==> config.mk <==
export PLATFORM = ihp-sg13g2
export DESIGN_NAME = alu_div_seq
export DESIGN_NICKNAME = d
export VERILOG_FILES = /design/src/rtl/alu_div_pkg.sv /design/src/rtl/alu_div_seq_div_step.sv /design/src/rtl/alu_div_seq.sv
export SDC_FILE = /design/constraint.sdc
export NUM_CORES = 1
export LEC_CHECK = 0
export BUFFER_PORTS_ARGS = -buffer_cell sg13g2_buf_4
export CAP_MARGIN = 15
export CORE_MARGIN = 20
export CORE_UTILIZATION = 35
export DETAILED_ROUTE_END_ITERATION = 7
export SYNTH_ARGS = -nofsm -noshare
export SYNTH_HDL_FRONTEND = slang
export SYNTH_HIERARCHICAL = 1
export SYNTH_SLANG_ARGS = --single-unit
==> constraint.sdc <==
create_clock -name clk -period 4.3 [get_ports clk]
set_input_delay 0.43 -clock clk [delete_from_list [all_inputs] [get_ports clk]]
set_output_delay 0.43 -clock clk [all_outputs]
set_load 0.03 [all_outputs]
==> src/rtl/alu_div_pkg.sv <==
// Shared types and constants for the sequential restoring divider (MIPS div/divu).
package alu_div_pkg;

  typedef enum logic [1:0] {
    IDLE,
    CALC,
    FIX
  } state_t;

  localparam int unsigned DATA_WIDTH = 32;
  localparam int unsigned CNT_W      = $clog2(DATA_WIDTH);
  localparam logic [DATA_WIDTH-1:0] DIV_ZERO_QUOTIENT = '1;

endpackage

==> src/rtl/alu_div_seq_div_step.sv <==
// One combinational restoring-division step: shift in one dividend bit, trial-subtract the divisor.
module div_step #(
  parameter int unsigned data_width = 32
) (
  input  logic [data_width:0]   prem,
  input  logic                  dvd_bit,
  input  logic [data_width-1:0] dsr,
  output logic [data_width:0]   prem_next,
  output logic                  q_bit
);

  logic [data_width:0]   w_shift;
  logic [data_width+1:0] w_trial;
  // prem is always below the divisor magnitude, so its MSB is zero on entry
  logic                  w_unused_msb;

  always_comb begin
    w_unused_msb = prem[data_width];
    w_shift      = {prem[data_width-1:0], dvd_bit};
    w_trial      = {1'b0, w_shift} - {2'b00, dsr};
    q_bit        = ~w_trial[data_width+1];
    prem_next    = q_bit ? w_trial[data_width:0] : w_shift;
  end

endmodule

==> src/rtl/alu_div_seq.sv <==
// Iterative restoring divider with start/busy/done handshake and one-cycle sign fix-up.
// Optional: ALU_DIV_ZERO_FAST_EN skips the iteration phase when the divisor is zero.
module alu_div_seq
  import alu_div_pkg::*;
#(
  parameter int unsigned data_width = DATA_WIDTH
) (
  input  logic                  clk,
  input  logic                  rst,
  input  logic                  start,
  input  logic                  signed_op,
  input  logic [data_width-1:0] dividend,
  input  logic [data_width-1:0] divisor,
  output logic                  busy,
  output logic                  done,
  output logic [data_width-1:0] quotient,
  output logic [data_width-1:0] remainder,
  output logic                  div_by_zero
);

  localparam int unsigned CW = $clog2(data_width);
  localparam logic [CW-1:0] LAST_STEP = CW'(data_width - 1);

  state_t                r_state, w_state_next;
  logic                  r_signed;
  logic                  r_dvd_neg;
  logic                  r_dsr_neg;
  logic                  r_dsr_zero;
  logic [data_width-1:0] r_dvd_raw;
  logic [data_width-1:0] r_dvd;
  logic [data_width-1:0] r_dsr_mag;
  logic [data_width:0]   r_prem;
  logic [CW-1:0]         r_cnt;

  logic [data_width-1:0] w_dvd_mag;
  logic [data_width-1:0] w_dsr_mag;
  logic [data_width:0]   w_prem_next;
  logic                  w_q_bit;
  logic [data_width-1:0] w_quo_fix;
  logic [data_width-1:0] w_rem_fix;

  div_step #(
    .data_width(data_width)
  ) u_step (
    .prem      (r_prem),
    .dvd_bit   (r_dvd[data_width-1]),
    .dsr       (r_dsr_mag),
    .prem_next (w_prem_next),
    .q_bit     (w_q_bit)
  );

  always_comb begin
    w_dvd_mag = (signed_op && dividend[data_width-1]) ? -dividend : dividend;
    w_dsr_mag = (signed_op && divisor[data_width-1])  ? -divisor  : divisor;
    w_quo_fix = (r_signed && (r_dvd_neg ^ r_dsr_neg)) ? -r_dvd : r_dvd;
    w_rem_fix = (r_signed && r_dvd_neg) ? -r_prem[data_width-1:0]
                                        : r_prem[data_width-1:0];
  end

  always_comb begin
    w_state_next = r_state;
    case (r_state)
      IDLE: begin
        if (start) begin
`ifdef ALU_DIV_ZERO_FAST_EN
          w_state_next = (divisor == '0) ? FIX : CALC;
`else
          w_state_next = CALC;
`endif
        end
      end
      CALC:    if (r_cnt == LAST_STEP) w_state_next = FIX;
      FIX:     w_state_next = IDLE;
      default: w_state_next = IDLE;
    endcase
  end

  always_ff @(posedge clk or posedge rst) begin
    if (rst) r_state <= IDLE;
    else     r_state <= w_state_next;
  end

  always_ff @(posedge clk or posedge rst) begin
    if (rst) begin
      r_signed    <= 1'b0;
      r_dvd_neg   <= 1'b0;
      r_dsr_neg   <= 1'b0;
      r_dsr_zero  <= 1'b0;
      r_dvd_raw   <= '0;
      r_dvd       <= '0;
      r_dsr_mag   <= '0;
      r_prem      <= '0;
      r_cnt       <= '0;
      busy        <= 1'b0;
      done        <= 1'b0;
      quotient    <= '0;
      remainder   <= '0;
      div_by_zero <= 1'b0;
    end else begin
      done <= 1'b0;
      case (r_state)
        IDLE: begin
          if (start) begin
            r_signed    <= signed_op;
            r_dvd_neg   <= signed_op & dividend[data_width-1];
            r_dsr_neg   <= signed_op & divisor[data_width-1];
            r_dsr_zero  <= (divisor == '0);
            r_dvd_raw   <= dividend;
            r_dvd       <= w_dvd_mag;
            r_dsr_mag   <= w_dsr_mag;
            r_prem      <= '0;
            r_cnt       <= '0;
            busy        <= 1'b1;
            div_by_zero <= 1'b0;
          end
        end
        CALC: begin
          // r_dvd shifts dividend bits out the top and quotient bits in at the bottom
          r_prem <= w_prem_next;
          r_dvd  <= {r_dvd[data_width-2:0], w_q_bit};
          r_cnt  <= r_cnt + 1'b1;
        end
        FIX: begin
          if (r_dsr_zero) begin
            quotient    <= '1;
            remainder   <= r_dvd_raw;
            div_by_zero <= 1'b1;
          end else begin
            quotient    <= w_quo_fix;
            remainder   <= w_rem_fix;
          end
          done <= 1'b1;
          busy <= 1'b0;
        end
        default: ;
      endcase
    end
  end

endmodule

; Yosys cells after proc, flatten, opt, wreduce, memory -nomap -nowiden
; Index checks and enable logic that the tools add are counted.
[classes]
n_eq_ne = 6
addsub = 6
bitwise = 4
n_reduce_logical = 13
mux = 22
[ops]
columns = cell, count
row1 = 32-bit two-way mux, 9
row2 = 32-bit negation, 4
row3 = 32-bit one-hot mux with 2 select lines, 2
row4 = 33-bit by 32-bit subtractor with 34-bit output, 1
row5 = 32-bit logical NOT, 1
row6 = 5-bit one-hot mux with 2 select lines, 1
row7 = 2-bit AND reduction, 4
row8 = "2-bit inequality test, second input constant", 3
row9 = "5-bit by 1-bit adder with 5-bit output, second input constant", 1
row10 = "5-bit equality test, second input constant", 1
row11 = 5-bit two-way mux, 1
row12 = 1-bit logical AND, 4
row13 = 1-bit two-way mux, 4
row14 = 2-bit two-way mux, 2
row15 = 1-bit one-hot mux with 2 select lines, 2
row16 = 2-bit one-hot mux with 2 select lines, 1
row17 = 2-bit nonzero test, 2
row18 = 3-bit AND reduction, 1
row19 = 1-bit bitwise AND, 2
row20 = "2-bit by 1-bit equality test with 1-bit output, second input constant", 1
row21 = "2-bit equality test, second input constant", 1
row22 = 2-bit logical NOT, 1
row23 = 1-bit NOT, 1
row24 = 1-bit bitwise XOR, 1
[word_totals]
wordCells = 66
register_bits = 206
output_inout_bits = 67
input_bits = 68

; Depth between registers and ports, before layout
; Gate-level depths: netlist of the first run.
[depth]
depth_word = 4
depth_mapped = 17
depth_no_buf = 14

; Hierarchy
; Netlist of the first run, hierarchy kept.
[by_module_without_submodules]
columns = module, area_per_inst_um2, instances, cells_per_inst, seq_area_each_um2
row1 = alu_div_seq, 19813.7, 1, 1199, 10140.7
row2 = div_step, 3971.5, 1, 386, 0.0

; Least setup slack after synthesis of the first run
; Ideal clock, no wire load.
[synth_timing]
kind = register -> register
start = register r_prem[9]
end = register r_prem[11]
arrival_ns = 1.865
required_ns = 4.183
stages_incl_launch_ff = 18
setup_slack_ns = 2.318
path_buffers = 3
cell_sequence = dfrbpq_1 > buf_8 > nor2b_1 > nor4_2 > and3_1 > nand3b_1 > o21ai_1 > buf_4 > a21oi_2 > o21ai_1 > a221oi_1 > nor3_2 > nor2_2 > buf_8 > nor2_2 > xor2_1 > a22oi_1 > inv_1
[synth_between]
elab_chain_len = 3
[synth_rtl]
columns = item, line_no
row1 = from (decl), alu_div_seq.sv:32  ; logic [data_width:0] r_prem;
row2 = from (signal assigned), alu_div_seq.sv:119  ; r_prem <= w_prem_next;
row3 = 33-bit by 32-bit subtractor with 34-bit output, alu_div_seq_div_step.sv:20  ; w_trial = {1'b0, w_shift} - {2'b00, dsr};
row4 = 32-bit two-way mux, alu_div_seq_div_step.sv:22  ; prem_next = q_bit ? w_trial[data_width:0] : w_shift;
row5 = net w_prem_next[11], alu_div_seq.sv:37  ; logic [data_width:0] w_prem_next;
row6 = 32-bit one-hot mux with 2 select lines, alu_div_seq.sv:101  ; case (r_state)
; The timed path passes the listed nets, and every way through them passes these cells.
; A chain may end at the register's enable or synchronous reset.

; Worst setup path in the final report of the first run
[layout_timing]
start = register r_prem[9]
end = register r_prem[29]
; Same word-level chain as after synthesis.

==> results of run 1 <==
[worst max-delay path by stage]
stage                         start          to  slack, ns  cells after the start
final                     r_prem[9]  r_prem[29]       1.38                     18
after global routing      r_prem[9]  r_prem[26]       1.11                     18
after CTS                 r_prem[9]  r_prem[29]       1.38                     18
after detailed placement  r_prem[9]  r_prem[29]       1.40                     18
after global placement    r_prem[9]  r_prem[29]       1.49                     18
after floorplan                 rst        busy       0.17                      1
[layout make-up]
cell class	count	area [sq um]
fillers	4168	39600
multi-input cells	1129	11900
flip-flops and latches	206	10100
repair buffers	282	3020
clock buffers	33	1390
inverters	131	713
clock inverters	1	7.26
[sequential cells by signal, summed over array words and instances (netlist names)]
register     flops
busy             1
div_by_zero      1
done             1
quotient        32
r_cnt            5
r_dsr_mag       32
r_dsr_neg        1
r_dsr_zero       1
r_dvd           32
r_dvd_neg        1
r_dvd_raw       32
r_prem          32
r_signed         1
r_state          2
remainder       32
[power groups by stage]
stage	combinational (mW)	clock, mW	sequential (mW)
floorplan	2.88	0	4.41
global placement	3.85	0	4.40
detailed placement	3.90	0	4.42
CTS	3.91	1.60	4.41
global route	4.33	1.67	4.49
finish	3.92	1.60	4.40
[stage by stage]
step	utilization, %	hold slack [ns]
2_1_floorplan	-	0.260
3_3_place_gp	38.6	0.278
3_5_place_dp	38.6	0.281
4_1_cts	40.7	0.289
5_1_grt	40.7	0.300
6_report	40.7	0.288
[placed cells by master, fill, tap and decap left out, types with 2 or more instances in the layout]
master,n
nor2_2,31
or4_1,13
nor2b_1,23
buf_1,148
nor4_2,9
inv_1,131
or2_1,11
nand2_1,128
nand4_1,20
a21o_1,21
a221oi_1,18
xnor2_1,120
and2_1,14
nor3_1,49
nor3_2,3
buf_16,28
o21ai_1,165
nor2_1,87
xor2_1,59
a22oi_1,87
nand3_1,24
nor2b_2,2
buf_4,134
a21oi_1,121
dfrbpq_1,206
and3_1,13
nand2b_1,39
buf_8,5
mux2_1,30
nand3b_1,15
nor4_1,16
or3_1,3
and4_1,5
[routing by layer]
layer   share of wire, %  up-vias  wire [microns]  GRT usage (%)
Metal1                 -     5965               -              -
Metal2                50     5395           27000           18.0
Metal3                46      287           24600           12.7
Metal4               3.7        2            1960          0.248
Metal5             0.030        -              16              0
[worst reg2reg max path, delay by kind of cell (launching register included)]
| kind | cells | stage delay, ns |
|---|---|---|
| buffers and inverters | 5 | 0.89 |
| xor gates and xnor gates | 1 | 0.12 |
| and+or+nand+nor | 7 | 0.79 |
| DFF | 1 | 0.18 |
| AOI/OAI and AO/OA | 5 | 0.81 |
==> results.yml, run 1 <==
setup_path:
  r2r_end: "r_prem[29]"
  worst-path-buf-inv: 5
  worstPathArrival_ns: 3.11
  path_common_cell: "buf_1"
  reg2regPathDepth: 18
  worstPathCellList: "buf_1 -> nor2b_1 -> nor4_2 -> and3_1 -> nand3b_1 -> o21ai_1 -> a21oi_2 -> o21ai_1 -> a221oi_1 -> nor3_2 -> nor2_2 -> buf_1 -> buf_1 -> buf_1 -> nor2_2 -> xor2_1 -> a22oi_1 -> inv_1"
  slowest_delay_ns: 0.30
  cp_top_family: "buffers and inverters"
  crit_path_end_kind: "flop"
  reg2reg_slack_ns: 1.38
  reg2reg_from: "r_prem[9]"
  cp_max_fo: 8
  slowest_stage: "o21ai_1"
  required_ns: 4.49
  critical_path_class: "flop to flop"
  crit_path_start_kind: "flop"
clocking:
  clk_path_buf_depth: 3
  clkLatencyLatePin_ns: 0.31
  holdBufCountCts: 0
  cts_tree: "built"
  cts_setup_buffers: 0
  clkSinkCount: 206
  clk_pin_slew_ns: 0.03
  h-tree-depth: 2
  root_buffer: "buf_8"
  numCtsBuffers: 31
  cts_resized: 0
global_routing:
  grt_pass1_vias: 11789
  antenna_found_initial: 0
  overflow: 0
  grt_pass1_wl_microns: 81100
  grt_max_degree: 9
  grt_use_total_pct: 7.60
synth:
  syn_area_sq_um: 23700
  syn_nets: 1649
  synthCells: 1581
  synth_area_per_cell_sq_um: 15.0
  yosysWarnings: 4
timing:
  fin_skew_ns: 0.0104
  fmax_mhz: 343
  period_share_pct: 67.9
  setup_violations: 0
  setup_slack_ns: 1.38
  setup-tns-final_ns: 0
  tightest_slew_ns: 0.475
  finalWorstPathRequiredPeriod_ns: 2.92
  grt_setup_unrepaired: "no"
  drv_slew: 0
  relSlewSlack_pct: 81.1
  hold_viol_final: 0
  drv_fanout: 0
detailed_routing:
  dr.first_iter.drc_count: 598
  wl_microns: 53500
  dr_total_vias: 11649
  routedWlPerCell_microns: 30.0
  drt_pass1_iterations: 5
  route.detailed.drc: 0
  antenna_left: 0
  via_per_inst: 6.54
floorplanning:
  dieWidth_microns: 300
  fp.coreArea_sq_um: 66700
  ioPinCount: 135
  die_h_microns: 300
  rows: 68
  start_util_pct: 35.5
  die_area_sq_um: 90200
  taps: 0
job:
  max_cap_violations: 0
run_status:
  status: "finished, final reports clean"
min_path:
  min_to: "remainder[2]"
  hp-class: "flop to flop"
  hp-start: "remainder[2]"
  whs_path_depth: 2
pwr:
  power.share.combinational_pct: 39.5
  power.share.clock_pct: 16.1
  seqPwrFrac_pct: 44.4
  switching_power_mw: 3.35
  power.total_mw: 9.92
  powerDensity_nw_per_um2: 366
  worst_ir_drop_vdd_mv: 8.74
  p_int_mw: 6.57
  switching_share_pct: 33.7
  power_leakage_nw: 2630
finish:
  fin_cells: 1782
  area_delta_synth_final_pct: 14.5
  nets: 1849
  antenna_cells: 0
  drive_above_1_share_pct: 12.1
  final_area_sq_um: 27100
placement:
  dp.final_hpwl_microns: 43800
  dp_slack_ns: 1.40
  place_area_sq_um: 25700
  placed_cells: 1748
  gp_congestion: 0.524
  portBuffers: 134
(Power assumes the default switching activity.)
==> run 2, diff against run 1 <==
- ABC_AREA: default -> 1
- clock period: 4.3 -> 3 ns (I/O delays scaled with it)
==> results.yml, run 2 <==
placement:
  portBuffers: 134
  gp_congestion: 0.495
  place_area_sq_um: 24800
  dp_slack_ns: 0.278
  placed_cells: 1802
  dp.final_hpwl_microns: 37300
synth:
  yosysWarnings: 4
  syn_area_sq_um: 22600
  syn_nets: 1673
  synthCells: 1605
  synth_area_per_cell_sq_um: 14.1
detailed_routing:
  drt_pass1_iterations: 4
  wl_microns: 44800
  route.detailed.drc: 0
  antenna_left: 0
  routedWlPerCell_microns: 24.4
  via_per_inst: 5.78
  dr.first_iter.drc_count: 423
  dr_total_vias: 10624
min_path:
  whs_path_depth: 3
  hp-class: "primary input to flop"
clocking:
  clkLatencyLatePin_ns: 0.30
  clkSinkCount: 206
  holdBufCountCts: 0
  root_buffer: "buf_8"
  clk_path_buf_depth: 3
  clk_pin_slew_ns: 0.03
  numCtsBuffers: 31
  cts_tree: "built"
  h-tree-depth: 2
global_routing:
  grt_pass1_wl_microns: 69300
  grt_use_total_pct: 6.70
  grt_pass1_vias: 10882
  grt_max_degree: 9
  overflow: 0
  antenna_found_initial: 0
floorplanning:
  dieWidth_microns: 294
  fp.coreArea_sq_um: 63300
  taps: 0
  rows: 66
  ioPinCount: 135
  die_h_microns: 294
  die_area_sq_um: 86500
  start_util_pct: 35.7
timing:
  hold_viol_final: 0
  finalWorstPathRequiredPeriod_ns: 2.69
  fin_skew_ns: 0.00634
  period_share_pct: 89.7
  relSlewSlack_pct: 79.5
  drv_fanout: 0
  drv_slew: 0
  tightest_slew_ns: 0.513
  fmax_mhz: 372
  setup_violations: 0
  setup-tns-final_ns: 0
  grt_setup_unrepaired: "no"
  setup_slack_ns: 0.308
finish:
  nFillCells: 3964
  final_area_sq_um: 26200
  multiInputGateArea_sq_um: 10600
  drive_above_1_share_pct: 14.7
  layout.cells.most_common_list: "209 x nand2_1, 204 x inv_1, 204 x dfrbpq_1"
  mostFrequentLayoutCell: "nand2_1"
  antenna_cells: 0
  seq_area_sq_um: 10100
  nets: 1905
  area_delta_synth_final_pct: 16.1
  fin_cells: 1838
setup_path:
  required_ns: 3.17
  worst-path-buf-inv: 4
  cp_max_fo: 8
  worstPathArrival_ns: 2.86
  cp_top_family: "simple AND/OR/NAND/NOR gates"
  crit_path_end_kind: "flop"
  crit_cells: 38
  crit_path_start_kind: "flop"
  reg2regPathDepth: 38
  critical_path_class: "flop to flop"
  slowest_delay_ns: 0.23
  slowest_stage: "dfrbpq_1"
  reg2reg_slack_ns: 0.31
  path_common_cell: "nand2_2"
run_status:
  status: "finished, final reports clean"
pwr:
  worst_ir_drop_vdd_mv: 10.1
  power_leakage_nw: 2460
  powerDensity_nw_per_um2: 496
  power.total_mw: 13.0
job:
  max_cap_violations: 0
-- run 2: final timing paths --
check,startpoint,to
setup / recovery,r_prem[1],r_prem[6]
hold / removal,dividend[30],r_dvd_raw[30]
setup reg to reg,r_prem[1],r_prem[6]
hold reg to reg,r_cnt[4],r_cnt[4]
max in group asynchronous,rst,r_prem[19]
min in group asynchronous,rst,r_dvd[30]
-- run 2: per-layer routing --
layer / routed length, microns / global-route usage [%] / vias to the layer above
Metal2: 22300 / 15.3 / 4647
Metal3: 21500 / 11.8 / 170
Metal4: 961 / 0.0647 / 0
Metal1: - / - / 5807
Metal5: 0 / 0 / -
-- run 2: layout make-up --
cell class | instances | area share (%)
repair buffers | 270 | 11.4
clock buffers | 33 | 5.29
inverters | 211 | 4.45
clock inverters | 1 | 0.0277
flip-flops and latches | 206 | 38.5
multi-input cells | 1117 | 40.4
-- run 2: report_power, final --
part	internal (mW)	switching, mW
Combinational	1.93	2.91
Clock	1.47	0.782
Sequential	5.38	0.540
Total	8.79	4.23
-- run 2: worst register-to-register path: cells and delay by family, from the launching register on --
| kind | cells | stage delay (ns) |
|---|---|---|
| flops | 1 | 0.23 |
| buf+inv | 4 | 0.33 |
| simple gates | 32 | 1.88 |
| compound gates | 2 | 0.09 |
-- run 2: stage by stage --
step,hold slack (ns),utilization (%)
floorplan,0.262,-
global placement,0.273,39.2
detailed placement,0.284,39.2
CTS,0.172,41.4
global route,0.176,41.4
finish,0.197,41.4
-- run 2: repair_timing --
| action | CTS | global route |
|---|---|---|
| setup buffers | 0 | 2 |
| hold endpoints to repair | 0 | 0 |
| gates resized for setup | 0 | 2 |
| endpoints found under the setup margin | 0 | 7 |
==> run 3, diff against run 2 <==
- PLACE_DENSITY_LB_ADDON: default -> 0.05
==> results.yml, run 3 (synthesis gave the netlist of run 2 again) <==
run_status:
  status: "finished, final reports clean"
setup_path:
  slowest_stage: "dfrbpq_1"
  critical_path_class: "flop to flop"
  endpoint: "r_prem[30]"
  slowest_delay_ns: 0.23
  cp_max_fo: 8
  reg2reg_slack_ns: 0.33
  reg2reg_from: "r_prem[0]"
  required_ns: 3.17
  startpoint: "r_prem[0]"
  r2r_end: "r_prem[30]"
  crit_path_end_kind: "flop"
  reg2regPathDepth: 37
  worstPathArrival_ns: 2.84
  crit_path_start_kind: "flop"
  path_common_cell: "nand2_2"
finish:
  nets: 1899
  final_area_sq_um: 26200
  multiInputGateArea_sq_um: 10600
  nFillCells: 3977
  mostFrequentLayoutCell: "nand2_1"
  layout.cells.most_common_list: "209 x nand2_1, 206 x dfrbpq_1, 204 x inv_1"
  area_delta_synth_final_pct: 16.1
  seq_area_sq_um: 10100
  drive_above_1_share_pct: 14.7
  antenna_cells: 0
clocking:
  clkLatencyLatePin_ns: 0.31
  clk_path_buf_depth: 3
  h-tree-depth: 2
  clkSinkCount: 206
  cts_tree: "built"
  numCtsBuffers: 31
  clk_pin_slew_ns: 0.03
  root_buffer: "buf_8"
global_routing:
  overflow: 0
  antenna_found_initial: 0
  grt_use_total_pct: 7.07
  grt_pass1_vias: 11220
  grt_max_degree: 9
  grt_pass1_wl_microns: 72500
timing:
  setup_violations: 0
  setup-tns-final_ns: 0
  hold_viol_final: 0
  drv_fanout: 0
  tightest_slew_ns: 0.488
  drv_slew: 0
  fin_skew_ns: 0.00739
  finalWorstPathRequiredPeriod_ns: 2.67
  fmax_mhz: 375
  relSlewSlack_pct: 80.5
  period_share_pct: 88.9
  whs_ns: 0.193
  grt_setup_unrepaired: "no"
placement:
  gp_congestion: 0.489
  portBuffers: 134
  dp.final_hpwl_microns: 38500
  place_area_sq_um: 24800
min_path:
  whs_path_depth: 3
  hp-class: "primary input to flop"
floorplanning:
  taps: 0
  fp.coreArea_sq_um: 63300
  die_area_sq_um: 86500
  start_util_pct: 35.7
  rows: 66
  dieWidth_microns: 294
  ioPinCount: 135
  die_h_microns: 294
detailed_routing:
  routedWlPerCell_microns: 25.6
  dr.first_iter.drc_count: 333
  route.detailed.drc: 0
  via_per_inst: 5.80
  antenna_left: 0
  drt_pass1_iterations: 4
  dr_total_vias: 10622
  wl_microns: 47000
pwr:
  powerDensity_nw_per_um2: 498
  power_leakage_nw: 2460
  worst_ir_drop_vdd_mv: 32.6
job:
  max_cap_violations: 0
run 3: changes by cell type in the layout (fill, tap and decap cells not counted):
cell      delta
buf_1        -7
buf_8        +3
buf_2        -2
dfrbpq_1     +2
dfrbpq_2     -2
run 3: timing repair:
item | 4_1_cts | 5_1_grt
setup buffers | 0 | 0
hold buffers | 0 | 0
setup endpoints to repair | 0 | 1
endpoints found under the hold margin | 0 | 0
gates resized for setup | 0 | 1
run 3: stage by stage:
stage | utilization [%] | total power, mW | cells | setup WS [ns]
6_report | 41.4 | 13.1 | 1832 | 0.334
5_1_grt | 41.4 | 14.0 | 1832 | 0.0123
4_1_cts | 41.4 | 13.2 | 1832 | 0.292
3_5_place_dp | 39.2 | 10.9 | 1798 | 0.182
3_3_place_gp | 39.2 | 10.9 | 1798 | 0.193
2_1_floorplan | - | 9.49 | 1605 | 0.686
run 3: critical path: cells and delay by family, from the launching register on:
kind            cells  cell delay, ns
simple gates       33            1.96
compound gates      2            0.09
buf+inv             2            0.25
flops               1            0.23
run 3: layout make-up:
type	count	area share, %
clock buffers	33	5.29
clock inverters	1	0.0277
inverters	211	4.45
multi-input cells	1117	40.4
flip-flops and latches	206	38.5
repair buffers	264	11.4
run 3: how the worst min path moves through the flow:
stage,start,to,slack [ns]
final,dividend[0],r_dvd_raw[0],0.19
after global routing,dividend[23],r_dvd_raw[23],0.16
after CTS,dividend[31],r_dvd_raw[31],0.16
after detailed placement,r_cnt[4],r_cnt[4],0.28
after global placement,r_cnt[4],r_cnt[4],0.27
after floorplan,r_cnt[4],r_cnt[4],0.26
run 3: power breakdown:
part | internal [mW] | switching [mW] | total (mW)
combinational | 1.97 | 2.91 | 4.87
clock | 1.47 | 0.822 | 2.29
sequential | 5.38 | 0.522 | 5.90
run 3: per-layer routing:
| metal | GRT usage (%) | wire length [microns] | vias to the layer above |
|---|---|---|---|
| Metal1 | - | - | 5795 |
| Metal2 | 16.3 | 23800 | 4754 |
| Metal3 | 12.3 | 22300 | 73 |
| Metal4 | 0 | 874 | 0 |
| Metal5 | 0 | 0 | - |
